[src/rtl/pwm_bank_pkg.sv]
// Register-map helpers shared by the PWM LED bank and its channel slices.
// Word offsets are expressed in terms of the channel count C.
package pwm_bank_pkg;

   localparam int CTRL_EN_BIT = 0;

   function automatic int CUR_IDX(input int i);
      return i;
   endfunction

   function automatic int SAV_IDX(input int c, input int i);
      return c + i;
   endfunction

   function automatic int CTRL_IDX(input int c);
      return 2 * c;
   endfunction

   function automatic int TOP_IDX(input int c);
      return 2 * c + 1;
   endfunction

endpackage

[src/rtl/pwm_bank_channel.sv]
// One PWM channel: double-buffered active duty, compare against the shared
// period counter, and a registered output with selectable polarity.
module pwm_bank_channel
   import pwm_bank_pkg::*;
#(
   parameter int DUTY_WIDTH = 8,
   parameter bit ACTIVE_LOW = 1'b0
) (
   input  logic                  fast_clk,
   input  logic                  rst,
   input  logic                  en,
   input  logic                  load,
   input  logic [DUTY_WIDTH-1:0] duty_in,
   input  logic [DUTY_WIDTH-1:0] pcnt,
   output logic                  pwm_out
);

   logic [DUTY_WIDTH-1:0] duty_q, duty_d;
   logic                  pwm_q, pwm_d;

   always_comb begin
      duty_d = duty_q;
      if (load) begin
         duty_d = duty_in;
      end
      // Compare uses the duty in force before this edge, so a reload never glitches.
      pwm_d = (en & (pcnt < duty_q)) ^ ACTIVE_LOW;
   end

   always_ff @(posedge fast_clk or posedge rst) begin
      if (rst) begin
         duty_q <= '0;
         pwm_q  <= ACTIVE_LOW;
      end else begin
         duty_q <= duty_d;
         pwm_q  <= pwm_d;
      end
   end

   assign pwm_out = pwm_q;

endmodule

[src/rtl/pwm_led_bank.sv]
// Memory-mapped bank of PWM channels with current/saved duty sets, shared
// prescaler and period counter, and period-boundary double buffering.
module pwm_led_bank
   import pwm_bank_pkg::*;
#(
   parameter int                  CHANNELS    = 6,
   parameter int                  DUTY_WIDTH  = 8,
   parameter int                  PRESCALE    = 1,
   parameter logic [DUTY_WIDTH-1:0] TOP_DEFAULT = DUTY_WIDTH'(8'hff),
   parameter bit                  ACTIVE_LOW  = 1'b0,
   parameter int                  ADDR_WIDTH  = 6
) (
   input  logic                  fast_clk,
   input  logic                  rst,
   input  logic                  wr_en,
   input  logic                  rd_en,
   input  logic [ADDR_WIDTH-1:0] addr,
   input  logic [31:0]           wr_data,
   output logic [31:0]           rd_data,
   input  logic                  sel_saved,
   output logic [CHANNELS-1:0]   pwm_out,
   output logic                  period_strobe
);

   localparam int PSC_W = (PRESCALE > 1) ? $clog2(PRESCALE) : 1;

   logic [DUTY_WIDTH-1:0] cur_q [CHANNELS];
   logic [DUTY_WIDTH-1:0] cur_d [CHANNELS];
   logic [DUTY_WIDTH-1:0] sav_q [CHANNELS];
   logic [DUTY_WIDTH-1:0] sav_d [CHANNELS];
   logic [DUTY_WIDTH-1:0] top_q, top_d;
   logic [DUTY_WIDTH-1:0] atop_q, atop_d;
   logic [DUTY_WIDTH-1:0] pcnt_q, pcnt_d;
   logic [PSC_W-1:0]      psc_q, psc_d;
   logic                  en_q, en_d;
   logic                  sync1_q, sync1_d;
   logic                  sel_s_q, sel_s_d;
   logic                  strobe_q, strobe_d;
   logic [31:0]           rd_data_q, rd_data_d;
   logic [31:0]           rd_val;
   logic                  tick, wrap, load;
   int                    addr_i;
   logic                  unused_wr_hi;

   assign addr_i       = int'(addr);
   assign unused_wr_hi = &{1'b0, wr_data[31:DUTY_WIDTH]};

   always_comb begin
      sync1_d  = sel_saved;
      sel_s_d  = sync1_q;
      tick     = en_q && (psc_q == PSC_W'(PRESCALE - 1));
      wrap     = tick && (pcnt_q == atop_q);
      // While disabled the active set tracks the registers, so enabling starts fresh.
      load     = wrap || !en_q;
      strobe_d = wrap;
      atop_d   = load ? top_q : atop_q;
      psc_d    = '0;
      pcnt_d   = '0;
      if (en_q) begin
         psc_d  = tick ? '0 : psc_q + 1'b1;
         pcnt_d = pcnt_q;
         if (tick) begin
            pcnt_d = wrap ? '0 : pcnt_q + 1'b1;
         end
      end
   end

   always_comb begin
      cur_d  = cur_q;
      sav_d  = sav_q;
      top_d  = top_q;
      en_d   = en_q;
      rd_val = '0;
      for (int i = 0; i < CHANNELS; i++) begin
         if (addr_i == CUR_IDX(i)) begin
            rd_val = 32'(cur_q[i]);
            if (wr_en) cur_d[i] = wr_data[DUTY_WIDTH-1:0];
         end
         if (addr_i == SAV_IDX(CHANNELS, i)) begin
            rd_val = 32'(sav_q[i]);
            if (wr_en) sav_d[i] = wr_data[DUTY_WIDTH-1:0];
         end
      end
      if (addr_i == CTRL_IDX(CHANNELS)) begin
         rd_val = 32'(en_q);
         if (wr_en) en_d = wr_data[CTRL_EN_BIT];
      end
      if (addr_i == TOP_IDX(CHANNELS)) begin
         rd_val = 32'(top_q);
         if (wr_en) top_d = wr_data[DUTY_WIDTH-1:0];
      end
      // rd_val is built from pre-edge state, so a same-cycle write reads the old value.
      rd_data_d = rd_en ? rd_val : rd_data_q;
   end

   always_ff @(posedge fast_clk or posedge rst) begin
      if (rst) begin
         for (int i = 0; i < CHANNELS; i++) begin
            cur_q[i] <= '0;
            sav_q[i] <= '0;
         end
         top_q     <= TOP_DEFAULT;
         atop_q    <= TOP_DEFAULT;
         en_q      <= 1'b1;
         pcnt_q    <= '0;
         psc_q     <= '0;
         sync1_q   <= 1'b0;
         sel_s_q   <= 1'b0;
         strobe_q  <= 1'b0;
         rd_data_q <= '0;
      end else begin
         cur_q     <= cur_d;
         sav_q     <= sav_d;
         top_q     <= top_d;
         atop_q    <= atop_d;
         en_q      <= en_d;
         pcnt_q    <= pcnt_d;
         psc_q     <= psc_d;
         sync1_q   <= sync1_d;
         sel_s_q   <= sel_s_d;
         strobe_q  <= strobe_d;
         rd_data_q <= rd_data_d;
      end
   end

   for (genvar g = 0; g < CHANNELS; g++) begin : g_ch
      logic [DUTY_WIDTH-1:0] duty_sel;
      assign duty_sel = sel_s_q ? sav_q[g] : cur_q[g];

      pwm_bank_channel #(
         .DUTY_WIDTH (DUTY_WIDTH),
         .ACTIVE_LOW (ACTIVE_LOW)
      ) u_ch (
         .fast_clk (fast_clk),
         .rst      (rst),
         .en       (en_q),
         .load     (load),
         .duty_in  (duty_sel),
         .pcnt     (pcnt_q),
         .pwm_out  (pwm_out[g])
      );
   end

   assign rd_data       = rd_data_q;
   assign period_strobe = strobe_q;

endmodule

[config.mk]
export PLATFORM = ihp-sg13g2
export DESIGN_NAME = pwm_led_bank
export DESIGN_NICKNAME = d
export VERILOG_FILES = /design/src/rtl/pwm_bank_pkg.sv /design/src/rtl/pwm_bank_channel.sv /design/src/rtl/pwm_led_bank.sv
export SDC_FILE = /design/constraint.sdc
export NUM_CORES = 1
export LEC_CHECK = 0
export BUFFER_PORTS_ARGS = -buffer_cell sg13g2_buf_2
export CORE_AREA = 20 20 160 232
export DETAILED_ROUTE_END_ITERATION = 6
export DIE_AREA = 0 0 180 252
export GPL_TIMING_DRIVEN = 1
export PLACE_DENSITY = 0.88
export SLEW_MARGIN = 20
export SYNTH_ARGS = -nofsm -noshare
export SYNTH_HDL_FRONTEND = slang
export SYNTH_SLANG_ARGS = --single-unit
[constraint.sdc]
create_clock -name fast_clk -period 5.9 [get_ports fast_clk]
set_input_delay 1.77 -clock fast_clk [delete_from_list [all_inputs] [get_ports fast_clk]]
set_output_delay 1.77 -clock fast_clk [all_outputs]
set_load 0.01 [all_outputs]
==> metrics.md, run 1 <==
| Metric | Value |
|---|---|
| Xor/xnor share of the synthesized area | 0.0126 |
| Via count | 7702 |
| Max-fanout violation count | 1 |
| Share of the clock period used by the worst path | 0.520 |
| Area share of the largest cell type after synthesis | 0.529 |
| Worst stage delay on the critical path | 0.31 ns |
| Simple-gate area share of the yosys netlist | 0.143 |
| Num Clock Sinks | 186 |
| Largest family of logic cells by synthesized area | simple AND/OR/NAND/NOR gates |
| WP data arrival | 3.31 ns |
| Slowest stage cell, crit path | sg13g2_and3_1 |
| Internal power summed over all cells | 0.00313 W |
| Count of nets after finishing | 1089 |
| Antenna diode count | 0 |
| Routed wire per std cell | 33.9 µm |
| Pre-Repair DR Iteration Count | 5 |
| Total wire length after detailed routing | 35.6 mm |
| Ratio of routed vias to standard cells | 7.34 |
| Setup Total Neg Slack | 0 ns |
| Relative area change from synthesis to final layout | 9.53% |
| Vertical die dimension | 252 µm |
| Clock insertion delay at the later pin of the skew report | 0.37 ns |
| Top cells by area, synth | sg13g2_dfrbpq_1 53%, sg13g2_mux2_1 12%, sg13g2_o21ai_1 4.2% |
| Number of buffers added for setup after CTS | 0 |
| Headroom to the max-slew limit | 0.828 |
| Leakage Power | 790 nW |
| Total power per unit cell area | 211 nW/µm² |
| Minimum setup slack after placement | 2.55 ns |
| Maximum buffer depth of the clock tree | 3 |
| Net switching power | 0.000861 W |
| Worst hold margin | 0.193 ns |
| Maximum operating frequency | 0.326 GHz |
| Resize count post-CTS | 0 |
| Clock slew at reported path FFs | 0.03 ns |
| End of the worst register-to-register path | g_ch[4].u_ch.duty_q[1] |
| Final Max Slew Viols | 0 |
| Final setup skew | 0.0120 ns |
| Half-perimeter wire length of the detailed placement result | 24.8 mm |
| Proportion of power drawn by the clock network | 0.303 |
| Ys Warns | 1 |
| Net Sw Frac | 0.216 |
| Initial drt markers | 680 |
| Remaining antenna violation count after routing | 0 |
| Max Fanout on Critical Path | 8 |
| Max Cap Violations | 0 |
| Min-Delay Path Depth | 0 |
| WS Path Type | input port to flop |
| Worst min path class | flop to flop |
| Wire length of the first global-routing pass | 53.9 mm |
| Critical path launch point type | input port |
| Number of CTS-inserted buffers | 49 |
| Worst Tran Pin Value | 0.432 ns |
| Proportion of synthesized area in mux cells | 0.122 |
| Antenna violations before repair | 0 |
| Number of synthesized register bits | 186 |
| Hold-fix buffers at CTS | 0 |
| Setup violations, final | 0 |
| Count of mapped cells out of synthesis | 939 |
| Cell type with the highest aggregate area in the netlist | sg13g2_dfrbpq_1 |
| Post-layout power | 0.00399 W |
| Commonest cells after routing, fill and taps aside | 186 x sg13g2_dfrbpq_1, 116 x sg13g2_mux2_1, 105 x sg13g2_buf_1, 90 x sg13g2_nand2_1, 80 x sg13g2_o21ai_1 |
| Post-route cell area | 18900 µm² |
| Share of synthesized area occupied by flip-flops and latches | 0.529 |
| Number of input and output port buffers inserted | 33 |
| GRT Resource Usage Total | 0.105 |
| Cell-by-cell trace of the critical path | buf_2 -> nor3_1 -> and3_1 -> buf_1 -> nand2_1 -> buf_1 -> mux2_1 |
| Floorplan Core Area | 29000 µm² |
| Final worst path period need | 3.07 ns |
| Primary FF master, synth | sg13g2_dfrbpq_1 |
| Fraction of layout cells with a size suffix above 1 | 0.0933 |
| Post-placement cell area | 17300 µm² |
| Min setup slack post-route | 2.83 ns |
| Total congestion overflow | 0 |
| Count of pins on the block boundary | 82 |
| Cell type with the highest occurrence count on the critical path | sg13g2_buf_1 |
| Combinational power share | 0.150 |
| Cell area after technology mapping | 17200 µm² |
| Synthesized-area fraction occupied by ao, oa, aoi and oai cells | 0.118 |
| Largest net degree at the start of global routing | 17 |
| Root buf cell | sg13g2_buf_8 |
| Core Rows | 55 |
| Required time reported for the critical path endpoint | 6.15 ns |
| Worst VDD drop | 1.44 mV |
| Number of library cell types mapped by synthesis | 35 |
| Cell count of the worst reg-to-reg path | 11 |
| Mapped Avg Cell Area | 18.3 µm² |
| Vias in the first global route | 7356 |
| Clock tree from TritonCTS | built |
| Endpoint of the worst hold-timing path | sel_s_q |
| Buf/Inv on CP | 3 |
| Number of well-tap cells placed | 0 |
| Horizontal die dimension | 180 µm |
| Final-report hold violation count | 0 |
| H-tree lvl count | 5 |
| Final weighted congestion in routability-driven placement | 0.526 |
| Initial standard-cell utilization of the core | 0.593 |
| Sequential group share of total power | 0.547 |
| Endpoint type of the worst setup path | flop |
| Failing checks | fanout limit |
| Setup repair after global routing missed its margin | no |
| Total Die Area | 45400 µm² |
| Startpoint of the lowest-slack register-to-register path | pcnt_q[7] |
| Outcome | complete, but fails checks |
| Minimum setup slack among reg-to-reg paths | 3.66 ns |
| DRC | 0 |
| Most frequent standard cell in the layout excluding fill and tap cells | sg13g2_dfrbpq_1 |
| Kind of cell adding the most delay to the critical path | simple AND/OR/NAND/NOR gates |
| Hold wc startpoint | sel_s_d |
## logic make-up (layout without fill, tap and decap cells)
kind of cell,count (synthesis),after routing
DFF,186,186
AOI/OAI and AO/OA,204,204
muxes,116,116
other,1,24
xor gates and xnor gates,15,15
buffers and inverters,138,226
and+or+nand+nor,279,279
## metal layers
metal | wire, µm | track usage | share of wire
Metal3 | 13700 | 0.138 | 0.39
Metal5 | 24 | 0 | 0.00067
Metal4 | 4940 | 0.0251 | 0.14
Metal2 | 16900 | 0.277 | 0.47
## worst max-delay path by stage
stage | startpoint | endpoint | slack (ns) | cells past startpoint
after global routing | addr[1] | top_q[3] | 2.78 | 7
final | addr[1] | cur_q[4] | 2.83 | 7
after detailed placement | rst | g_ch[4].u_ch.duty_q[2] | 2.55 | 7
after CTS | addr[1] | cur_q[4] | 2.91 | 7
after floorplan | rst | atop_q[0] | 0.77 | 1
after global placement | rst | g_ch[0].u_ch.duty_q[2] | 2.60 | 7
## synth_stat cells (7+ instances only)
| cell | number |
|---|---|
| sg13g2_dfrbpq_1 | 186 |
| sg13g2_mux2_1 | 116 |
| sg13g2_nand2_1 | 90 |
| sg13g2_o21ai_1 | 80 |
| sg13g2_a21oi_1 | 60 |
| sg13g2_buf_1 | 57 |
| sg13g2_nor2b_1 | 51 |
| sg13g2_a22oi_1 | 46 |
| sg13g2_nor2_1 | 34 |
| sg13g2_inv_1 | 32 |
| sg13g2_buf_2 | 29 |
| sg13g2_nand2b_1 | 17 |
| sg13g2_nand3_1 | 17 |
| sg13g2_and3_1 | 13 |
| sg13g2_nor3_1 | 13 |
| sg13g2_buf_8 | 12 |
| sg13g2_nand4_1 | 10 |
| sg13g2_and2_1 | 9 |
| sg13g2_a221oi_1 | 8 |
| sg13g2_xor2_1 | 8 |
| sg13g2_a21oi_2 | 7 |
| sg13g2_xnor2_1 | 7 |
## worst reg2reg max path: stages (launching register included)
cell,delay (ns)
sg13g2_dfrbpq_1,0.28
sg13g2_xor2_1,0.17
sg13g2_nand3_1,0.15
sg13g2_nor4_2,0.32
sg13g2_nor2_2,0.13
sg13g2_buf_1,0.17
sg13g2_buf_1,0.18
sg13g2_buf_1,0.18
sg13g2_buf_1,0.17
sg13g2_buf_1,0.17
sg13g2_nor2_1,0.13
sg13g2_a21oi_1,0.05
## stage by stage
stage | util | cells
final | 0.650 | 1050
after global routing | 0.650 | 1050
after CTS | 0.650 | 1050
after detailed placement | 0.597 | 995
after global placement | 0.597 | 995
after floorplan | - | 962
## final cells by class
class,instances,area [µm²]
clock buffers,49,1500
clock inverters,6,32.7
fillers,1247,10200
inverters,33,181
multi-input cells,614,6800
flip-flops and latches,186,9110
tie cells,24,174
repair buffers,138,1060
## flip-flops by register name, indices dropped and copies added (netlist names)
signal / cells
g_ch.u_ch.pwm_out: 6
g_ch.u_ch.duty_q: 48
top_q: 8
en_q: 1
pcnt_q: 8
sav_q: 48
cur_q: 48
atop_q: 8
sel_s_d: 1
rd_data: 8
period_strobe: 1
sel_s_q: 1
## power groups by stage
stage / combinational [W] / sequential (W) / clock (W)
floorplan: 0.000480 / 0.00216 / 0
global placement: 0.000559 / 0.00218 / 0
detailed placement: 0.000580 / 0.00219 / 0
CTS: 0.000597 / 0.00218 / 0.00121
global route: 0.000667 / 0.00220 / 0.00125
finish: 0.000600 / 0.00218 / 0.00121
(Power assumes the default switching activity.)
==> inputs of run 2 (changes only) <==
--- a/config.mk
+++ b/config.mk
@@ -5,10 +5,11 @@
 export SDC_FILE = /design/constraint.sdc
 export NUM_CORES = 1
 export LEC_CHECK = 0
+export ABC_AREA = 1
 export BUFFER_PORTS_ARGS = -buffer_cell sg13g2_buf_2
-export CORE_AREA = 20 20 160 232
+export CORE_AREA = 20 20 163 237
 export DETAILED_ROUTE_END_ITERATION = 6
-export DIE_AREA = 0 0 180 252
+export DIE_AREA = 0 0 183 257
 export GPL_TIMING_DRIVEN = 1
 export PLACE_DENSITY = 0.88
 export SLEW_MARGIN = 20
==> constraint.sdc (replaced) <==
create_clock -name fast_clk -period 2.97 [get_ports fast_clk]
set_input_delay 0.891 -clock fast_clk [delete_from_list [all_inputs] [get_ports fast_clk]]
set_output_delay 0.891 -clock fast_clk [all_outputs]
set_load 0.01 [all_outputs]
==> metrics.md, run 2 <==
| Metric | Value |
|---|---|
| Total Die Area | 47000 µm² (+3.7%) |
| Count of nets after finishing | 1423 (+31%) |
| Biggest registers after layout | cur_q (48), g_ch.u_ch.duty_q (48), sav_q (48) |
| Number of input and output port buffers inserted | 33 (unchanged) |
| End of the worst register-to-register path | g_ch[2].u_ch.duty_q[6] |
| WS Path Type | flop to flop |
| GRT Resource Usage Total | 0.104 (-0.00139) |
| Horizontal die dimension | 183 µm (+1.7%) |
| Vertical die dimension | 257 µm (+2.0%) |
| Count of mapped cells out of synthesis | 1253 (+33%) |
| Hold-fix buffers at CTS | 0 (unchanged) |
| Clock slew at reported path FFs | 0.03 ns (about the same) |
| Cell type with the highest occurrence count on the critical path | sg13g2_buf_1 |
| Half-perimeter wire length of the detailed placement result | 27.2 mm (+9.7%) |
| Share of the clock period used by the worst path | 0.671 |
| Post-route cell area | 19900 µm² (+5.3%) |
| Relative area change from synthesis to final layout | 9.61% (about the same) |
| Leakage Power | 774 nW (-2.1%) |
| Worst Tran Pin Value | 0.381 ns (-0.0506 ns) |
| Root buf cell | sg13g2_buf_8 |
| Slowest stage cell, crit path | sg13g2_buf_1 |
| Initial standard-cell utilization of the core | 0.601 (+0.00770) |
| Largest net degree at the start of global routing | 17 (unchanged) |
| Commonest cells after routing, fill and taps aside | 342 x sg13g2_nand2_1, 186 x sg13g2_dfrbpq_1, 172 x sg13g2_o21ai_1, 126 x sg13g2_buf_1, 97 x sg13g2_nand3_1 |
| Cell area after technology mapping | 18100 µm² (+5.3%) |
| Worst VDD drop | 6.89 mV (+380%) |
| Cell type with the highest aggregate area in the netlist | sg13g2_dfrbpq_1 |
| Antenna violations before repair | 0 (unchanged) |
| Routed wire per std cell | 26.3 µm (-22%) |
| Maximum buffer depth of the clock tree | 3 (unchanged) |
| Number of CTS-inserted buffers | 49 (unchanged) |
| Startpoint of the lowest-slack register-to-register path | pcnt_q[6] |
| Final setup skew | 0.00929 ns (-0.00269 ns) |
| Final-report hold violation count | 0 (unchanged) |
| Most instantiated library cell after synthesis | sg13g2_nand2_1 |
| Worst min path class | flop to flop |
| Mapped Avg Cell Area | 14.5 µm² (-21%) |
| Hold wc startpoint | sel_s_d |
| Core Rows | 56 (+1.8%) |
| DRC | 0 (unchanged) |
| Pre-Repair DR Iteration Count | 5 (unchanged) |
| Total power per unit cell area | 392 nW/µm² (+85%) |
| Min-Delay Path Depth | 0 (unchanged) |
| H-tree lvl count | 5 (unchanged) |
| Clock insertion delay at the later pin of the skew report | 0.37 ns (about the same) |
| Final weighted congestion in routability-driven placement | 0.500 (-4.9%) |
| Antenna diode count | 0 (unchanged) |
| Total wire length after detailed routing | 36.4 mm (+2.3%) |
| Resize count post-CTS | 0 (unchanged) |
| Number of well-tap cells placed | 0 (unchanged) |
| Fraction of layout cells with a size suffix above 1 | 0.0932 (-0.000125) |
| Cell count of the worst reg-to-reg path | 13 (+2) |
| Total congestion overflow | 0 (unchanged) |
| Max Cap Violations | 0 (unchanged) |
| Floorplan Core Area | 30200 µm² (+3.9%) |
| Setup crit start | pcnt_q[6] |
| Top cells by area, synth | sg13g2_dfrbpq_1 50%, sg13g2_nand2_1 14%, sg13g2_o21ai_1 8.6% |
| Setup violations, final | 0 (unchanged) |
| Number of synthesized register bits | 186 (unchanged) |
| Setup repair after global routing missed its margin | no |
| Final worst path period need | 1.99 ns |
| Clock tree from TritonCTS | built |
| Post-placement cell area | 18300 µm² (+5.8%) |
| Number of buffers added for setup after CTS | 0 (unchanged) |
| Outcome | complete, but fails checks |
| Setup Total Neg Slack | 0 ns (unchanged) |
| Critical path launch point type | flop |
| Worst stage delay on the critical path | 0.21 ns (-0.10 ns) |
| Vias in the first global route | 8169 (+11%) |
| Failing checks | fanout limit |
| Final Max Slew Viols | 0 (unchanged) |
| Cell-by-cell trace of the critical path | buf_1 -> inv_4 -> nand2b_1 -> nand4_1 -> nor2_1 -> nand3_1 -> buf_1 -> buf_1 -> buf_1 -> buf_1 -> buf_1 -> nand3_1 -> nand2_1 |
| Primary FF master, synth | sg13g2_dfrbpq_1 |
| Share of synthesized area occupied by flip-flops and latches | 0.502 (-0.0265) |
| Endpoint type of the worst setup path | flop |
| Ys Warns | 1 (unchanged) |
| Initial drt markers | 731 (+7.5%) |
| Num Clock Sinks | 186 (unchanged) |
| Wire length of the first global-routing pass | 55.6 mm (+3.1%) |
| Required time reported for the critical path endpoint | 3.22 ns (-2.93 ns) |
| WP data arrival | 2.25 ns (-1.06 ns) |
| Headroom to the max-slew limit | 0.848 (+0.0202) |
| Count of pins on the block boundary | 82 (unchanged) |
| Max Fanout on Critical Path | 8 (unchanged) |
| Endpoint of the worst hold-timing path | sel_s_q |
| Max-fanout violation count | 1 (unchanged) |
| Most frequent standard cell in the layout excluding fill and tap cells | sg13g2_nand2_1 |
| Via count | 9064 (+18%) |
| Maximum operating frequency | 0.502 GHz |
| Remaining antenna violation count after routing | 0 (unchanged) |
| Ratio of routed vias to standard cells | 6.55 (-11%) |
| Number of library cell types mapped by synthesis | 25 (-29%) |
| Commonest cells post-synth | 342 x sg13g2_nand2_1, 186 x sg13g2_dfrbpq_1, 172 x sg13g2_o21ai_1 |
| Area share of the largest cell type after synthesis | 0.502 (-0.0265) |
| Minimum setup slack among reg-to-reg paths | 0.98 ns (-2.68 ns) |
[run 2: cell types whose count changed in the layout (fill, tap and decap cells not counted), moves of 16 or more]
cell / before / now
sg13g2_mux2_1: 116 / 0
sg13g2_nand2_1: 90 / 342
sg13g2_buf_1: 105 / 126
sg13g2_a21oi_1: 60 / 11
sg13g2_nor2b_1: 51 / 17
sg13g2_o21ai_1: 80 / 172
sg13g2_nor2_1: 34 / 78
sg13g2_inv_1: 38 / 84
sg13g2_a22oi_1: 46 / 30
sg13g2_nand3_1: 17 / 97
sg13g2_nand2b_1: 17 / 58
[run 2: power breakdown]
part | internal (W) | switching [W] | total, W
Combinational | 0.000428 | 0.000612 | 0.00104
Clock | 0.00160 | 0.000785 | 0.00239
Sequential | 0.00409 | 0.000272 | 0.00436
[run 2: cell families (layout without fill, tap and decap cells)]
| kind of cell | count (synthesis) | count (layout) | synth area share |
|---|---|---|---|
| other | 1 | 24 | 0.000400 |
| AO/OA/AOI/OAI | 213 | 213 | 0.109 |
| buffers and inverters | 197 | 305 | 0.0949 |
| flip-flops | 186 | 186 | 0.502 |
| XOR/XNOR | 2 | 2 | 0.00160 |
| AND/OR/NAND/NOR | 654 | 654 | 0.291 |
[run 2: how the worst max path moves through the flow]
| stage | to | cells after the start |
|---|---|---|
| after detailed placement | cur_q[17] | 8 |
| final | g_ch[2].u_ch.duty_q[6] | 13 |
| after global placement | sav_q[31] | 9 |
| after floorplan | atop_q[0] | 1 |
| after global routing | g_ch[0].u_ch.duty_q[7] | 13 |
| after CTS | g_ch[0].u_ch.duty_q[7] | 13 |
[run 2: worst max-delay path, delay by kind of cell (launching register included)]
kind                   cells  cell delay [ns]
flip-flops                 1             0.18
AND/OR/NAND/NOR            6             0.58
buffers and inverters      7             1.10
[run 2: per-stage QoR]
step | hold slack, ns | std cells | setup WS (ns) | power [W] | utilization
after floorplan | 0.184 | 1276 | 0.267 | 0.00514 | -
after global placement | 0.184 | 1329 | 0.775 | 0.00534 | 0.608
after detailed placement | 0.189 | 1329 | 0.745 | 0.00538 | 0.608
after CTS | 0.196 | 1384 | 1.01 | 0.00777 | 0.659
after global routing | 0.204 | 1384 | 0.788 | 0.00806 | 0.659
final | 0.196 | 1384 | 0.978 | 0.00779 | 0.659
[run 2: area by class of cell]
| class | instances | area [µm²] |
|---|---|---|
| clock buffers | 49 | 1500 |
| inverters | 86 | 494 |
| fillers | 1450 | 10300 |
| clock inverters | 6 | 32.7 |
| flip-flops and latches | 186 | 9110 |
| repair buffers | 164 | 1260 |
| tie cells | 24 | 174 |
| multi-input cells | 869 | 7300 |
[run 2: metal layers]
layer	GRT usage	wire [µm]	vias to the layer above
Metal1	-	-	4394
Metal2	0.292	18800	4094
Metal3	0.133	13600	564
Metal4	0.00977	3920	12
Metal5	0.000299	98	-
==> inputs of run 3 (changes only) <==
--- a/config.mk
+++ b/config.mk
@@ -5,13 +5,13 @@
 export SDC_FILE = /design/constraint.sdc
 export NUM_CORES = 1
 export LEC_CHECK = 0
-export ABC_AREA = 1
+export ABC_AREA = 0
 export BUFFER_PORTS_ARGS = -buffer_cell sg13g2_buf_2
-export CORE_AREA = 20 20 163 237
+export CORE_AREA = 20 20 167 243
 export DETAILED_ROUTE_END_ITERATION = 6
-export DIE_AREA = 0 0 183 257
+export DIE_AREA = 0 0 187 263
 export GPL_TIMING_DRIVEN = 1
-export PLACE_DENSITY = 0.88
+export PLACE_DENSITY = 0.84
 export SLEW_MARGIN = 20
 export SYNTH_ARGS = -nofsm -noshare
 export SYNTH_HDL_FRONTEND = slang
==> constraint.sdc (replaced) <==
create_clock -name fast_clk -period 1.6 [get_ports fast_clk]
set_input_delay 0.48 -clock fast_clk [delete_from_list [all_inputs] [get_ports fast_clk]]
set_output_delay 0.48 -clock fast_clk [all_outputs]
set_load 0.01 [all_outputs]
==> metrics.md, run 3 (synthesis gave the netlist of run 1 again) <==
| Metric | Value |
|---|---|
| Outcome | complete, but fails checks |
| Failing checks | fanout limit |
| Endpoint of the most critical setup path | g_ch[5].u_ch.duty_q[2] |
| Clock slew at reported path FFs | 0.03 ns (about the same) |
| Maximum operating frequency | 0.647 GHz (+29%) |
| Setup violations, final | 0 (unchanged) |
| Total power per unit cell area | 758 nW/µm² (+94%) |
| Commonest cells after routing, fill and taps aside | 185 x sg13g2_dfrbpq_1, 116 x sg13g2_mux2_1, 102 x sg13g2_buf_1, 90 x sg13g2_nand2_1, 80 x sg13g2_o21ai_1 |
| Max layer used | Metal5 |
| Total of fill cells in the finished design | 1529 (+5.4%) |
| Critical path launch point type | flop |
| Pre-Repair DR Iteration Count | 5 (unchanged) |
| Largest net degree at the start of global routing | 17 (unchanged) |
| Cell count of the worst reg-to-reg path | 8 (-5) |
| Vertical die dimension | 263 µm (+2.3%) |
| Root buf cell | sg13g2_buf_8 |
| Worst stage delay on the critical path | 0.25 ns (+0.04 ns) |
| Initial drt markers | 793 (+8.5%) |
| Count of pins on the block boundary | 82 (unchanged) |
| Setup repair after global routing missed its margin | no |
| Max-fanout violation count | 1 (unchanged) |
| Max Cap Violations | 0 (unchanged) |
| Startpoint of the lowest-slack register-to-register path | pcnt_q[4] |
| Total congestion overflow | 0 (unchanged) |
| Floorplan Core Area | 32100 µm² (+6.4%) |
| WP data arrival | 1.79 ns (-0.46 ns) |
| Number of well-tap cells placed | 0 (unchanged) |
| Final Max Slew Viols | 0 (unchanged) |
| Count of nets after finishing | 1135 (-20%) |
| Fraction of layout cells with a size suffix above 1 | 0.136 (+0.0427) |
| Maximum buffer depth of the clock tree | 3 (unchanged) |
| Required time reported for the critical path endpoint | 1.85 ns (-1.37 ns) |
| Total wire length after detailed routing | 35.7 mm (-2.1%) |
| Via count | 7872 (-13%) |
| Relative area change from synthesis to final layout | 13.0% |
| Worst min path class | input port to flop |
| Sequential Area | 9110 µm² (about the same) |
| DRC | 0 (unchanged) |
| Headroom to the max-slew limit | 0.862 (+0.0137) |
| Num Clock Sinks | 186 (unchanged) |
| Biggest registers after layout | cur_q (48), g_ch.u_ch.duty_q (48), sav_q (48) |
| Worst Tran Pin Value | 0.347 ns (-0.0344 ns) |
| Final weighted congestion in routability-driven placement | 0.497 (-0.56%) |
| Hold-fix buffers at CTS | 0 (unchanged) |
| Remaining antenna violation count after routing | 0 (unchanged) |
| Leakage Power | 939 nW (+21%) |
| Half-perimeter wire length of the detailed placement result | 25.8 mm (-5.2%) |
| Max Fanout on Critical Path | 8 (unchanged) |
| Routed Metal3 length | 13.7 mm (+0.48%) |
| Minimum setup slack after placement | -0.0241 ns (-0.769 ns) |
| Wire length of the first global-routing pass | 52.8 mm (-5.0%) |
| Minimum setup slack among reg-to-reg paths | 0.05 ns (-0.92 ns) |
| Endpoint type of the worst setup path | flop |
| Antenna diode count | 0 (unchanged) |
| Metal2 Wirelength | 17.2 mm (-8.6%) |
| Antenna violations before repair | 0 (unchanged) |
| Initial standard-cell utilization of the core | 0.537 (-0.0642) |
| Routed wire per std cell | 32.6 µm (+24%) |
| Vias in the first global route | 7287 (-11%) |
| Total Die Area | 49200 µm² (+4.6%) |
| Setup crit start | pcnt_q[4] |
| Horizontal die dimension | 187 µm (+2.2%) |
| Most frequent standard cell in the layout excluding fill and tap cells | sg13g2_dfrbpq_1 |
| Post-layout power | 0.0148 W (+90%) |
| Clock tree from TritonCTS | built |
| Worst VDD drop | 8.10 mV (+17%) |
| Ratio of routed vias to standard cells | 7.18 (+9.7%) |
| Number of input and output port buffers inserted | 33 (unchanged) |
| Core Rows | 58 (+3.6%) |
| Final-report hold violation count | 0 (unchanged) |
| Min setup slack post-route | 0.0546 ns (-0.923 ns) |
| Share of the clock period used by the worst path | 0.966 (+0.295) |
| GRT Resource Usage Total | 0.0966 (-0.00701) |
| Slowest stage cell, crit path | sg13g2_dfrbpq_1 |
| End of the worst register-to-register path | g_ch[5].u_ch.duty_q[2] |
| Cell-by-cell trace of the critical path | xor2_1 -> nand3_1 -> nor4_2 -> nor2_2 -> buf_2 -> buf_1 -> nand2_1 -> o21ai_1 |
| WS Path Type | flop to flop |
| H-tree lvl count | 5 (unchanged) |
| Clock insertion delay at the later pin of the skew report | 0.38 ns (about the same) |
| Final setup skew | 0.0104 ns (+0.00108 ns) |
| Metal4 wire len | 4.78 mm (+22%) |
| Number of CTS-inserted buffers | 49 (unchanged) |
| Final worst path period need | 1.55 ns (-0.447 ns) |
| Multi-input logic area | 6800 µm² (-6.7%) |
[run 3: what timing repair did]
| item | CTS | global route |
|---|---|---|
| endpoints found under the setup margin | 0 | 27 |
| setup buffers | 0 | 1 |
| gates resized for setup | 0 | 3 |
[run 3: per-layer routing]
| layer | GRT usage | vias up |
|---|---|---|
| Metal5 | 0 | - |
| Metal4 | 0.0193 | 10 |
| Metal3 | 0.127 | 557 |
| Metal2 | 0.255 | 3642 |
| Metal1 | - | 3663 |
[run 3: worst max-delay path, delay by kind of cell, from the launching register on]
family                    cells  cell delay (ns)
and+or+nand+nor               4             0.62
AOI/OAI and AO/OA             1             0.07
buffers and inverters         2             0.29
xor gates and xnor gates      1             0.19
DFF                           1             0.25
[run 3: where the power goes]
part | switching, W | internal (W)
Sequential | 0.000468 | 0.00759
Clock | 0.00146 | 0.00298
Combinational | 0.00124 | 0.00103
Total | 0.00317 | 0.0116
[run 3: final cells by class]
cell class	count	area share
clock inverter	6	0.00168
clock buffer	49	0.0773
tie	24	0.00895
timing repair buffer	184	0.0849
inverter	33	0.00960
multi-input combinational	614	0.349
sequential	186	0.468
[run 3: stage by stage]
| step | hold WS, ns | TNS, ns | area [µm²] | cells | utilization |
|---|---|---|---|---|---|
| 6_report | 0.189 | 0 | 19500 | 1096 | 0.607 |
| 5_1_grt | 0.153 | 0 | 19500 | 1096 | 0.607 |
| 4_1_cts | 0.171 | 0 | 19500 | 1095 | 0.606 |
| 3_5_place_dp | 0.187 | -0.206 | 17900 | 1040 | 0.558 |
| 3_3_place_gp | 0.186 | 0 | 17900 | 1040 | 0.558 |
| 2_1_floorplan | 0.184 | 0 | 17400 | 962 | - |
[run 3: worst min-delay path by stage]
stage | startpoint | to | slack [ns] | cells after the start
2_1_floorplan | sel_s_d | sel_s_q | 0.18 | 0
3_3_place_gp | sel_s_d | sel_s_q | 0.19 | 0
3_5_place_dp | sel_s_d | sel_s_q | 0.19 | 0
4_1_cts | sel_saved | sel_s_d | 0.17 | 1
5_1_grt | sel_saved | sel_s_d | 0.15 | 1
6_report | sel_saved | sel_s_d | 0.19 | 1
